### config.mk
export PLATFORM = ihp-sg13g2
export DESIGN_NAME = uart_tx_arbiter
export DESIGN_NICKNAME = d
export VERILOG_FILES = /design/src/rtl/uart_tx_arbiter.sv
export SDC_FILE = /design/constraint.sdc
export NUM_CORES = 1
export LEC_CHECK = 0
export BUFFER_PORTS_ARGS = -buffer_cell sg13g2_buf_2
export CAP_MARGIN = 5
export CORE_ASPECT_RATIO = 0.8
export CORE_MARGIN = 20
export CORE_UTILIZATION = 46
export CTS_CLUSTER_SIZE = 4
export DETAILED_ROUTE_END_ITERATION = 12
export PLACE_DENSITY = 0.77
export SYNTH_ARGS = -nofsm -noshare
export SYNTH_HDL_FRONTEND = slang
export SYNTH_SLANG_ARGS = --single-unit
### constraint.sdc
create_clock -name CLK -period 1 [get_ports CLK]
set_clock_uncertainty 0.1 [all_clocks]
set_input_delay 0.05 -clock CLK [delete_from_list [all_inputs] [get_ports CLK]]
set_output_delay 0.05 -clock CLK [all_outputs]
set_load 0.05 [all_outputs]
### src/rtl/uart_tx_arbiter.sv
// uart_tx_arbiter: round-robin sharing of one UART TX among NUM_REQ byte requesters.
// Define UART_ARB_WATCHDOG_EN to enable the WDOG_CYCLES stall watchdog.
module uart_tx_arbiter #(
  parameter int NUM_REQ     = 4,
  parameter int ID_W        = 2,
  parameter int WDOG_CYCLES = 1024
) (
  input  logic                 CLK,
  input  logic                 RST,
  input  logic [NUM_REQ-1:0]   REQ,
  input  logic [8*NUM_REQ-1:0] REQ_DATA,
  output logic [NUM_REQ-1:0]   ACK,
  output logic [NUM_REQ-1:0]   CPL,
  output logic                 TX_START,
  output logic [7:0]           TX_DATA,
  input  logic                 TX_BUSY,
  input  logic                 TX_DONE,
  output logic                 ARB_BUSY,
  output logic [ID_W-1:0]      GRANT_ID,
  output logic                 WDOG_ERR
);

  localparam logic [1:0] S_IDLE      = 2'd0;
  localparam logic [1:0] S_WAIT_BUSY = 2'd1;
  localparam logic [1:0] S_WAIT_DONE = 2'd2;
  localparam logic [1:0] S_WAIT_IDLE = 2'd3;

  localparam logic [NUM_REQ-1:0] ONE = NUM_REQ'(1);

  logic [1:0]         state_q, state_d;
  logic [ID_W-1:0]    last_q, last_d;
  logic [ID_W-1:0]    grant_id_q, grant_id_d;
  logic [7:0]         tx_data_q, tx_data_d;
  logic               tx_start_q, tx_start_d;
  logic               arb_busy_q, arb_busy_d;
  logic [NUM_REQ-1:0] ack_q, ack_d;
  logic [NUM_REQ-1:0] cpl_q, cpl_d;

  logic [ID_W-1:0]    hi_pick, lo_pick, pick;
  logic [7:0]         hi_data, lo_data, pick_data;
  logic               hi_vld, lo_vld, pick_vld;

  // Lowest set bit above LAST wins, otherwise wrap to the lowest set bit.
  always_comb begin
    hi_pick = '0;
    lo_pick = '0;
    hi_data = '0;
    lo_data = '0;
    hi_vld  = 1'b0;
    lo_vld  = 1'b0;
    for (int j = NUM_REQ - 1; j >= 0; j--) begin
      if (REQ[j] && (j > int'(last_q))) begin
        hi_pick = ID_W'(j);
        hi_data = REQ_DATA[8*j +: 8];
        hi_vld  = 1'b1;
      end
      if (REQ[j]) begin
        lo_pick = ID_W'(j);
        lo_data = REQ_DATA[8*j +: 8];
        lo_vld  = 1'b1;
      end
    end
    pick      = hi_vld ? hi_pick : lo_pick;
    pick_data = hi_vld ? hi_data : lo_data;
    pick_vld  = hi_vld | lo_vld;
  end

`ifdef UART_ARB_WATCHDOG_EN
  localparam int WDOG_W = (WDOG_CYCLES > 2) ? $clog2(WDOG_CYCLES) : 1;
  logic [WDOG_W-1:0] wdog_cnt_q, wdog_cnt_d;
  logic              wdog_err_q, wdog_err_d;
`endif

  always_comb begin
    state_d    = state_q;
    last_d     = last_q;
    grant_id_d = grant_id_q;
    tx_data_d  = tx_data_q;
    tx_start_d = tx_start_q;
    arb_busy_d = arb_busy_q;
    ack_d      = '0;
    cpl_d      = '0;
    unique case (state_q)
      S_IDLE: begin
        if (pick_vld) begin
          grant_id_d = pick;
          tx_data_d  = pick_data;
          ack_d      = ONE << pick;
          tx_start_d = 1'b1;
          arb_busy_d = 1'b1;
          state_d    = S_WAIT_BUSY;
        end
      end
      S_WAIT_BUSY: begin
        if (TX_BUSY) begin
          tx_start_d = 1'b0;
          state_d    = S_WAIT_DONE;
        end
      end
      S_WAIT_DONE: begin
        if (TX_DONE) begin
          cpl_d   = ONE << grant_id_q;
          state_d = S_WAIT_IDLE;
        end
      end
      S_WAIT_IDLE: begin
        if (!TX_DONE && !TX_BUSY) begin
          last_d     = grant_id_q;
          arb_busy_d = 1'b0;
          state_d    = S_IDLE;
        end
      end
      default: state_d = S_IDLE;
    endcase
`ifdef UART_ARB_WATCHDOG_EN
    wdog_err_d = 1'b0;
    if (state_q != S_IDLE && state_d == state_q &&
        wdog_cnt_q == WDOG_W'(WDOG_CYCLES - 1)) begin
      tx_start_d = 1'b0;
      wdog_err_d = 1'b1;
      last_d     = grant_id_q;
      arb_busy_d = 1'b0;
      state_d    = S_IDLE;
    end
    wdog_cnt_d = (state_q == S_IDLE || state_d != state_q) ?
                 '0 : wdog_cnt_q + 1'b1;
`endif
  end

  always_ff @(posedge CLK or posedge RST) begin
    if (RST) begin
      state_q    <= S_IDLE;
      last_q     <= ID_W'(NUM_REQ - 1);
      grant_id_q <= '0;
      tx_data_q  <= '0;
      tx_start_q <= 1'b0;
      arb_busy_q <= 1'b0;
      ack_q      <= '0;
      cpl_q      <= '0;
    end else begin
      state_q    <= state_d;
      last_q     <= last_d;
      grant_id_q <= grant_id_d;
      tx_data_q  <= tx_data_d;
      tx_start_q <= tx_start_d;
      arb_busy_q <= arb_busy_d;
      ack_q      <= ack_d;
      cpl_q      <= cpl_d;
    end
  end

`ifdef UART_ARB_WATCHDOG_EN
  always_ff @(posedge CLK or posedge RST) begin
    if (RST) begin
      wdog_cnt_q <= '0;
      wdog_err_q <= 1'b0;
    end else begin
      wdog_cnt_q <= wdog_cnt_d;
      wdog_err_q <= wdog_err_d;
    end
  end
  assign WDOG_ERR = wdog_err_q;
`else
  assign WDOG_ERR = 1'b0 && (WDOG_CYCLES > 0);
`endif

  assign ACK      = ack_q;
  assign CPL      = cpl_q;
  assign TX_START = tx_start_q;
  assign TX_DATA  = tx_data_q;
  assign ARB_BUSY = arb_busy_q;
  assign GRANT_ID = grant_id_q;

endmodule

==> results.toml, run 1 <==
[sta]
period_needed_ns = 1.088
worst_pin_slew_ns = 0.3722
relSlewSlack = 0.8515
whs_ns = 0.01301
setup_ws_ns = -0.08831
slew_viol_final = 0
period_share = 1.088
drv_fanout = 0
hold_viol_final = 0
rsz0062_at_grt = "yes"
setup_viol = 14
max_freq_mhz = 918.9

[floorplan]
row_count = 17
tap_cells = 0
ios = 61
die_h_um = 110.1
core_area_um2 = 5614
fp.dieW_um = 127.6
start_util = 0.5036
die_area_um2 = 14060

[logic_synthesis]
synth_area_um2 = 2827
postSynthCellCount = 196
synth_area_leaders = "dfrbpq_1, nand2b_1, nand3_1"
synth_comb_area_leader = "simple AND/OR/NAND/NOR gates"
yosys.area_share.simple = 0.3338
synthMuxAreaShare = 0.01926
synth_ff_type = "dfrbpq_1"
synth_top_area_share = 0.4160
synth_top_area_cell = "dfrbpq_1"
synth_nets = 236
synthDistinctLibCells = 28
yosys_register_bits = 24
ys_warn_count = 1
yosysMostFrequentCell = "dfrbpq_1"
syn_avg_cell_area_um2 = 14.42
synth.top_cells.by_count = "dfrbpq_1, nand2b_1, nand2_1"
synthXorXnorAreaFrac = 0
yosysSeqAreaShare = 0.4160
synth_compound_area_frac = 0.1584

[setup_path]
critPathBufInv = 2
slowest_stage = "dfrbpq_2"
cp_cell_sequence = "buf_8 -> nand2b_2 -> buf_1 -> a21o_1 -> a21o_1 -> mux2_1"
crit_top_cell = "a21o_1"
crit_family = "compound AO/OA/AOI/OAI gates"
startpoint_type = "flip-flop"
end_kind = "flip-flop"
reg2reg_depth = 6
r2r_setup_slack_ns = -0.09
r2r-start = "last_q[1]"
crit_type = "reg2reg"
critical-path-max-stage-delay_ns = 0.21
cp.arrival_ns = 1.06
cp.required_ns = 0.98
path_max_fanout = 4
crit-reg2reg-capture = "GRANT_ID[0]"

[placed_design]
portBuffers = 59
place_hpwl_um = 5983
pre_cts_slack_ns = -0.09795
place_area_um2 = 3631
gp_congestion = 0.5004
dp.cells = 280

[layout]
n_fill_cell = 279
final_util = 0.6897
finalInstanceArea_um2 = 3872
area.growth.synth_to_final_pct = 36.97
nets = 333
drive_above_1_share = 0.3196
n_antenna_cell = 0
layout.cells.non_filler = 291

[global_route]
overflow = 0
grt_pass1_wl_um = 11420
first_global_vias = 1841
antenna_found_initial = 0
grt_max_degree = 9
track_usage = 0.07362

[detailed_routing]
ant_nets = 0
topRoutingLayerUsed = "Metal4"
drt-initial-drc-count = 130
routed_via_density = 6.058
route.metal3.wl_um = 3462
drc = 0
first_pass_iters = 4
wl_metal2_um = 3786
wirelength_um = 7486
num_vias = 1763
route.detailed.wl_per_inst_um = 25.73
wl_metal4_um = 237

[run]
max_cap_violations = 0

[hold_path]
whs_endpoint = "TX_DATA[2]"
hold_depth = 3
hold_class = "in2reg"
hold_path.startpoint = "REQ_DATA[10]"

[status]
run_status = "finished with violations"
violations = "negative setup slack"

[clock_tree]
htree_levels = 2
clk_pin_slew_worst_paths_ns = 0.05
insertion_delay_ns = 0.20
cts_tree = "done"
cts.sinks = 24
cts_max_path_buffers = 2
root_buffer = "buf_4"
cts_made_buffers = 5

[power]
power.density_nw_per_um2 = 1125
ir_worst_vdd_v = 0.01082
p_leak_uw = 0.1345
==> worst reg2reg max path, stage delays in order (launching register included) <==
cell      delay [ns]
dfrbpq_2        0.21
buf_8           0.08
nand2b_2        0.12
buf_1           0.08
a21o_1          0.12
a21o_1          0.13
mux2_1          0.11
==> routing by layer <==
layer | up-vias | global-route usage
Metal1 | 910 | -
Metal2 | 791 | 0.1759
Metal3 | 62 | 0.1228
Metal4 | 0 | 0.001318
Metal5 | - | 0
==> registers in the layout, indices dropped and copies added (netlist names) <==
signal,flops
ARB_BUSY,1
state_q,2
last_q,2
GRANT_ID,2
TX_START,1
CPL,4
ACK,4
TX_DATA,8
==> worst max path at each step <==
stage               from           to  slack, ns  depth (start not counted)
4_1_cts        last_q[1]       ACK[3]      -0.07                          6
3_5_place_dp   last_q[1]       ACK[3]       -0.1                          5
6_report       last_q[1]  GRANT_ID[0]      -0.09                          6
5_1_grt        last_q[1]   TX_DATA[3]      -0.13                          6
3_3_place_gp   last_q[1]       ACK[3]      -0.06                          5
2_1_floorplan  last_q[1]       ACK[3]      -0.04                          5
==> metrics by stage <==
stage | TNS, ns | power, µW
floorplan | -0.04518 | 3121
global placement | -0.4059 | 3820
detailed placement | -0.7370 | 3850
CTS | -0.6663 | 4337
global route | -1.511 | 4580
finish | -0.8866 | 4355
==> power by group <==
group          switching, µW  internal (µW)
registers                135           1780
clock network            201            184
logic                   1230            824
total                   1570           2790
==> cells by family (layout without fill, tap and decap cells) <==
kind of cell           Yosys count  after routing
other                            1              1
multiplexers                     3              3
AO/OA/AOI/OAI                   40             40
flip-flops                      24             24
AND/OR/NAND/NOR                101            101
buffers and inverters           27            122
==> cells in the final DEF, fill, tap and decap left out, types with 5 or more instances in the layout <==
master          n
a21o_1          5
a221oi_1        9
a22oi_1        10
buf_1          24
buf_2          67
buf_4           5
buf_8           8
dfrbpq_1       23
dlygate4sd3_1   5
inv_1          13
nand2_1        19
nand2b_1       22
nand3_1        18
nand3b_1        8
nand4_1         8
o21ai_1        11
==> repair_timing <==
action	CTS	global route
endpoints found under the hold margin	4	0
pin swaps	17	13
setup endpoints to repair	14	14
hold buffers	5	0
resized for setup	6	10
setup buffers	1	1
==> layout make-up <==
type                    count  area (µm²)  area share
inverters                  13       70.76     0.01828
flip-flops and latches     24        1178      0.3041
clock buffers               5       72.58     0.01874
repair buffers            104        1052      0.2718
tie cells                   1       7.258    0.001874
multi-input cells         144        1491      0.3852
Note: power is estimated with default switching activity, not from simulation.
==> inputs of run 2 (changes only) <==
MAX_ROUTING_LAYER = Metal4   (was not set)
==> run 2 against run 1 <==
The run still ends with negative setup slack unresolved. Cell count did not move. Flip-flop and latch count unchanged. Non-clock buffer count did not move.
==> results.toml, run 2 (synthesis gave the netlist of run 1 again) <==
[status]
run_status = "finished with violations"
violations = "negative setup slack"

[clock_tree]
cts.sinks = 24
clk_pin_slew_worst_paths_ns = 0.05
insertion_delay_ns = 0.20
cts_tree = "done"
htree_levels = 2
cts_made_buffers = 5
cts_max_path_buffers = 2
root_buffer = "buf_4"

[layout]
area.growth.synth_to_final_pct = 36.97
drive_above_1_share = 0.3196
final_cell_mix = "buf_2, buf_1, dfrbpq_1, nand2b_1, nand2_1"
final_common_cell = "buf_2"
nets = 333
largest_reg_flops = 8
finalInstanceArea_um2 = 3872
n_antenna_cell = 0
n_fill_cell = 279

[placed_design]
place_area_um2 = 3631
gp_congestion = 0.6185
place_hpwl_um = 5983
portBuffers = 59
pre_cts_slack_ns = -0.09795

[setup_path]
end_kind = "flip-flop"
cp.arrival_ns = 1.07
path_max_fanout = 4
cp.required_ns = 0.98
startpoint_type = "flip-flop"
crit_type = "reg2reg"
r2r_setup_slack_ns = -0.09

[floorplan]
die_area_um2 = 14060
start_util = 0.5036
core_area_um2 = 5614
row_count = 17
fp.dieW_um = 127.6
die_h_um = 110.1
tap_cells = 0
ios = 61

[detailed_routing]
wl_metal2_um = 3675
wirelength_um = 7401
routed_via_density = 5.997
drt-initial-drc-count = 142
wl_metal4_um = 272
ant_nets = 0
route.metal3.wl_um = 3454
route.detailed.wl_per_inst_um = 25.43
topRoutingLayerUsed = "Metal4"
first_pass_iters = 4
num_vias = 1745
drc = 0

[sta]
tns_ns = -0.8307
setup_viol = 14
period_needed_ns = 1.089
hold_viol_final = 0
slew_viol_final = 0
rsz0062_at_grt = "yes"
worst_pin_slew_ns = 0.3503
period_share = 1.089
whs_ns = 0.008947
relSlewSlack = 0.8603
setup_ws_ns = -0.08863
drv_fanout = 0
max_freq_mhz = 918.6

[power]
ir_worst_vdd_v = 0.01076
swShare = 0.3583
combinationalPowerShare = 0.470
clkPwrFrac = 0.089
p_leak_uw = 0.1345
power.density_nw_per_um2 = 1123
sequentialPowerShare = 0.440
power.net_switching_uw = 1557
power_uw = 4346
p_int_uw = 2789

[global_route]
grt_max_degree = 9
track_usage = 0.1022
grt_pass1_wl_um = 11460
overflow = 0
first_global_vias = 1855
antenna_found_initial = 0

[run]
max_cap_violations = 0

[hold_path]
hold_class = "in2reg"
run 2: cell counts in the layout (fill, tap and decap cells not counted):
No cell type changed its count.
run 2: final cells by class:
cell class	instances	area (µm²)	share of cell area
Sequential cell	24	1178	0.3041
Inverter	13	70.76	0.01828
Clock buffer	5	72.58	0.01874
Tie cell	1	7.258	0.001874
Multi-Input combinational cell	144	1491	0.3852
Timing Repair Buffer	104	1052	0.2718
run 2: worst max-delay path, cell delays in order (launching register included):
cell and delay [ns]:
dfrbpq_2 0.21, buf_8 0.08, nand2b_2 0.12, buf_1 0.08
a21o_1 0.12, a21o_1 0.13, mux2_1 0.11
run 2: per-stage QoR:
stage               utilization  cells
floorplan                     -    196
global placement         0.6467    280
detailed placement       0.6467    280
CTS                      0.6839    291
global route             0.6897    291
finish                   0.6897    291
run 2: power by group through the flow:
| stage | registers [µW] | logic (µW) | clock network (µW) |
|---|---|---|---|
| after floorplan | 2350 | 771 | 0 |
| after global placement | 1910 | 1910 | 0 |
| after detailed placement | 1910 | 1940 | 0 |
| after CTS | 1910 | 2030 | 394 |
| after global routing | 1940 | 2210 | 430 |
| final | 1910 | 2040 | 387 |
run 2: final timing paths:
path / endpoint / startpoint / depth (start not counted)
min in group asynchronous: CPL[0] / RST / 2
min: TX_DATA[2] / REQ_DATA[10] / 3
min reg2reg: TX_DATA[7] / TX_DATA[7] / 2
max reg2reg: GRANT_ID[0] / last_q[1] / 6
max: GRANT_ID[0] / last_q[1] / 6
max in group asynchronous: CPL[2] / RST / 3
run 2: what timing repair did:
item / 4_1_cts / 5_1_grt
setup endpoints to repair: 14 / 14
hold buffers: 5 / 0
gates resized for setup: 6 / 10
pin swaps: 17 / 13
endpoints found under the hold margin: 4 / 0
setup buffers: 1 / 1
run 2: per-layer routing:
layer / global-route usage / up-vias
Metal1: - / 907
Metal2: 0.1763 / 782
Metal3: 0.1231 / 56
Metal4: 0.001318 / 0
Metal5: - / -
==> inputs of run 3 (changes only) <==
CORE_MARGIN = not set   (was 20)
==> run 3 against run 2 <==
The run still ends with negative setup slack unresolved. Count of clock-buffer cells in the layout unchanged. Core utilization decreased by 3.9 points. Sequential share of layout area rose by 0.061 points. Clock power about the same. Final area barely moved. Flip-flop and latch count did not move. Routed wire length down 5.6%. Critical path depth stayed put. Hold slack worse by 0.0036 ns. Global-route usage rose by 0.39 points. Largest cell class unchanged. Highest routed layer unchanged.
==> results.toml, run 3 (synthesis gave the netlist of run 1 again) <==
[hold_path]
hold_class = "in2reg"

[clock_tree]
cts_max_path_buffers = 2
htree_levels = 2
root_buffer = "buf_4"
clk_pin_slew_worst_paths_ns = 0.04
insertion_delay_ns = 0.19
cts_tree = "done"
cts.sinks = 24
cts_made_buffers = 5

[setup_path]
startpoint_type = "flip-flop"
cp.required_ns = 0.97
critical-path-max-stage-delay_ns = 0.21
end_kind = "flip-flop"
crit_top_cell = "buf_2"
cp_cell_sequence = "buf_2 -> nor2_2 -> a21o_1 -> a221oi_1 -> buf_2 -> and4_1"
crit_type = "reg2reg"
path_max_fanout = 4
slowest_stage = "dfrbpq_2"
cp.arrival_ns = 1.07

[sta]
hold_viol_final = 0
rsz0062_at_grt = "yes"
max_freq_mhz = 910.3
period_needed_ns = 1.099
setup_viol = 14
setup_ws_ns = -0.09858
drv_fanout = 0
slew_viol_final = 0
period_share = 1.099
worst_pin_slew_ns = 0.1652
relSlewSlack = 0.9341

[layout]
final_util = 0.6511
n_fill_cell = 327
final_common_cell = "buf_2"
largest_reg_flops = 8
n_antenna_cell = 0
layout.cells.non_filler = 295
final_cell_mix = "buf_2, buf_1, nand2b_1, dfrbpq_1, nand2_1"
nets = 337
drive_above_1_share = 0.3051
area.growth.synth_to_final_pct = 36.91

[detailed_routing]
route.detailed.wl_per_inst_um = 23.67
routed_via_density = 5.881
ant_nets = 0
num_vias = 1735
drc = 0
drt-initial-drc-count = 103
wirelength_um = 6983
first_pass_iters = 4

[power]
p_leak_uw = 0.1522
power_uw = 4326
power.density_nw_per_um2 = 1118
ir_worst_vdd_v = 0.008314

[global_route]
overflow = 0
grt_pass1_wl_um = 11010
antenna_found_initial = 0
first_global_vias = 1828
grt_max_degree = 9
track_usage = 0.1060

[floorplan]
ios = 61
core_area_um2 = 5944
row_count = 18
die_area_um2 = 12890
start_util = 0.4756
tap_cells = 0
fp.dieW_um = 122.6
die_h_um = 105.1

[status]
run_status = "finished with violations"
violations = "negative setup slack"

[run]
max_cap_violations = 0

[placed_design]
place_hpwl_um = 5572
portBuffers = 59
pre_cts_slack_ns = -0.1495
dp.cells = 284
gp_congestion = 0.6090
==> run 3: per-layer routing <==
layer | vias up | wire length, µm | GRT usage
Metal1 | 920 | - | -
Metal2 | 773 | 3557 | 0.1850
Metal3 | 42 | 3250 | 0.1234
Metal4 | 0 | 175 | 0.002654
Metal5 | - | 0 | -
==> run 3: what timing repair did <==
item	CTS	global route
hold buffers	4	0
pin swaps	7	11
endpoints found under the hold margin	6	0
resized for setup	8	5
setup buffers	1	1
setup endpoints to repair	14	14
==> run 3: final cells by class <==
cell class	instances	area, µm²	share of cell area
multi-input cells	144	1477	0.3816
repair buffers	108	1063	0.2747
inverters	13	70.76	0.01828
clock buffers	5	72.58	0.01875
tie cells	1	7.258	0.001875
flip-flops and latches	24	1179	0.3047
==> run 3: power by group <==
group	switching, µW	internal (µW)
registers	133	1780
clock network	199	184
logic	1230	798
==> run 3: per-stage QoR <==
step,hold slack [ns],TNS [ns],instance area [µm²]
2_1_floorplan,0.08399,-0.04518,2827
6_report,0.005337,-0.6408,3870
3_5_place_dp,0.1651,-1.377,3656
4_1_cts,0.0008197,-0.6774,3845
3_3_place_gp,0.1659,-0.7230,3656
5_1_grt,0.01012,-1.459,3870
==> run 3: critical path, delay by kind of cell (launching register included) <==
kind	cells	cell delay (ns)
AOI/OAI and AO/OA	2	0.25
buffers and inverters	2	0.22
DFF	1	0.21
and+or+nand+nor	2	0.20
==> run 3: worst paths after layout <==
kind                                   start    endpoint  slack [ns]  cells after the start
worst max-delay path               last_q[1]      ACK[3]        -0.1                      6
worst min-delay path            REQ_DATA[11]  TX_DATA[3]       0.005                      3
worst max register to register     last_q[1]      ACK[3]        -0.1                      6
worst min register to register    TX_DATA[1]  TX_DATA[1]        0.20                      2
max in group asynchronous                RST      CPL[1]        0.51                      3
min in group asynchronous                RST      ACK[2]        0.08                      2
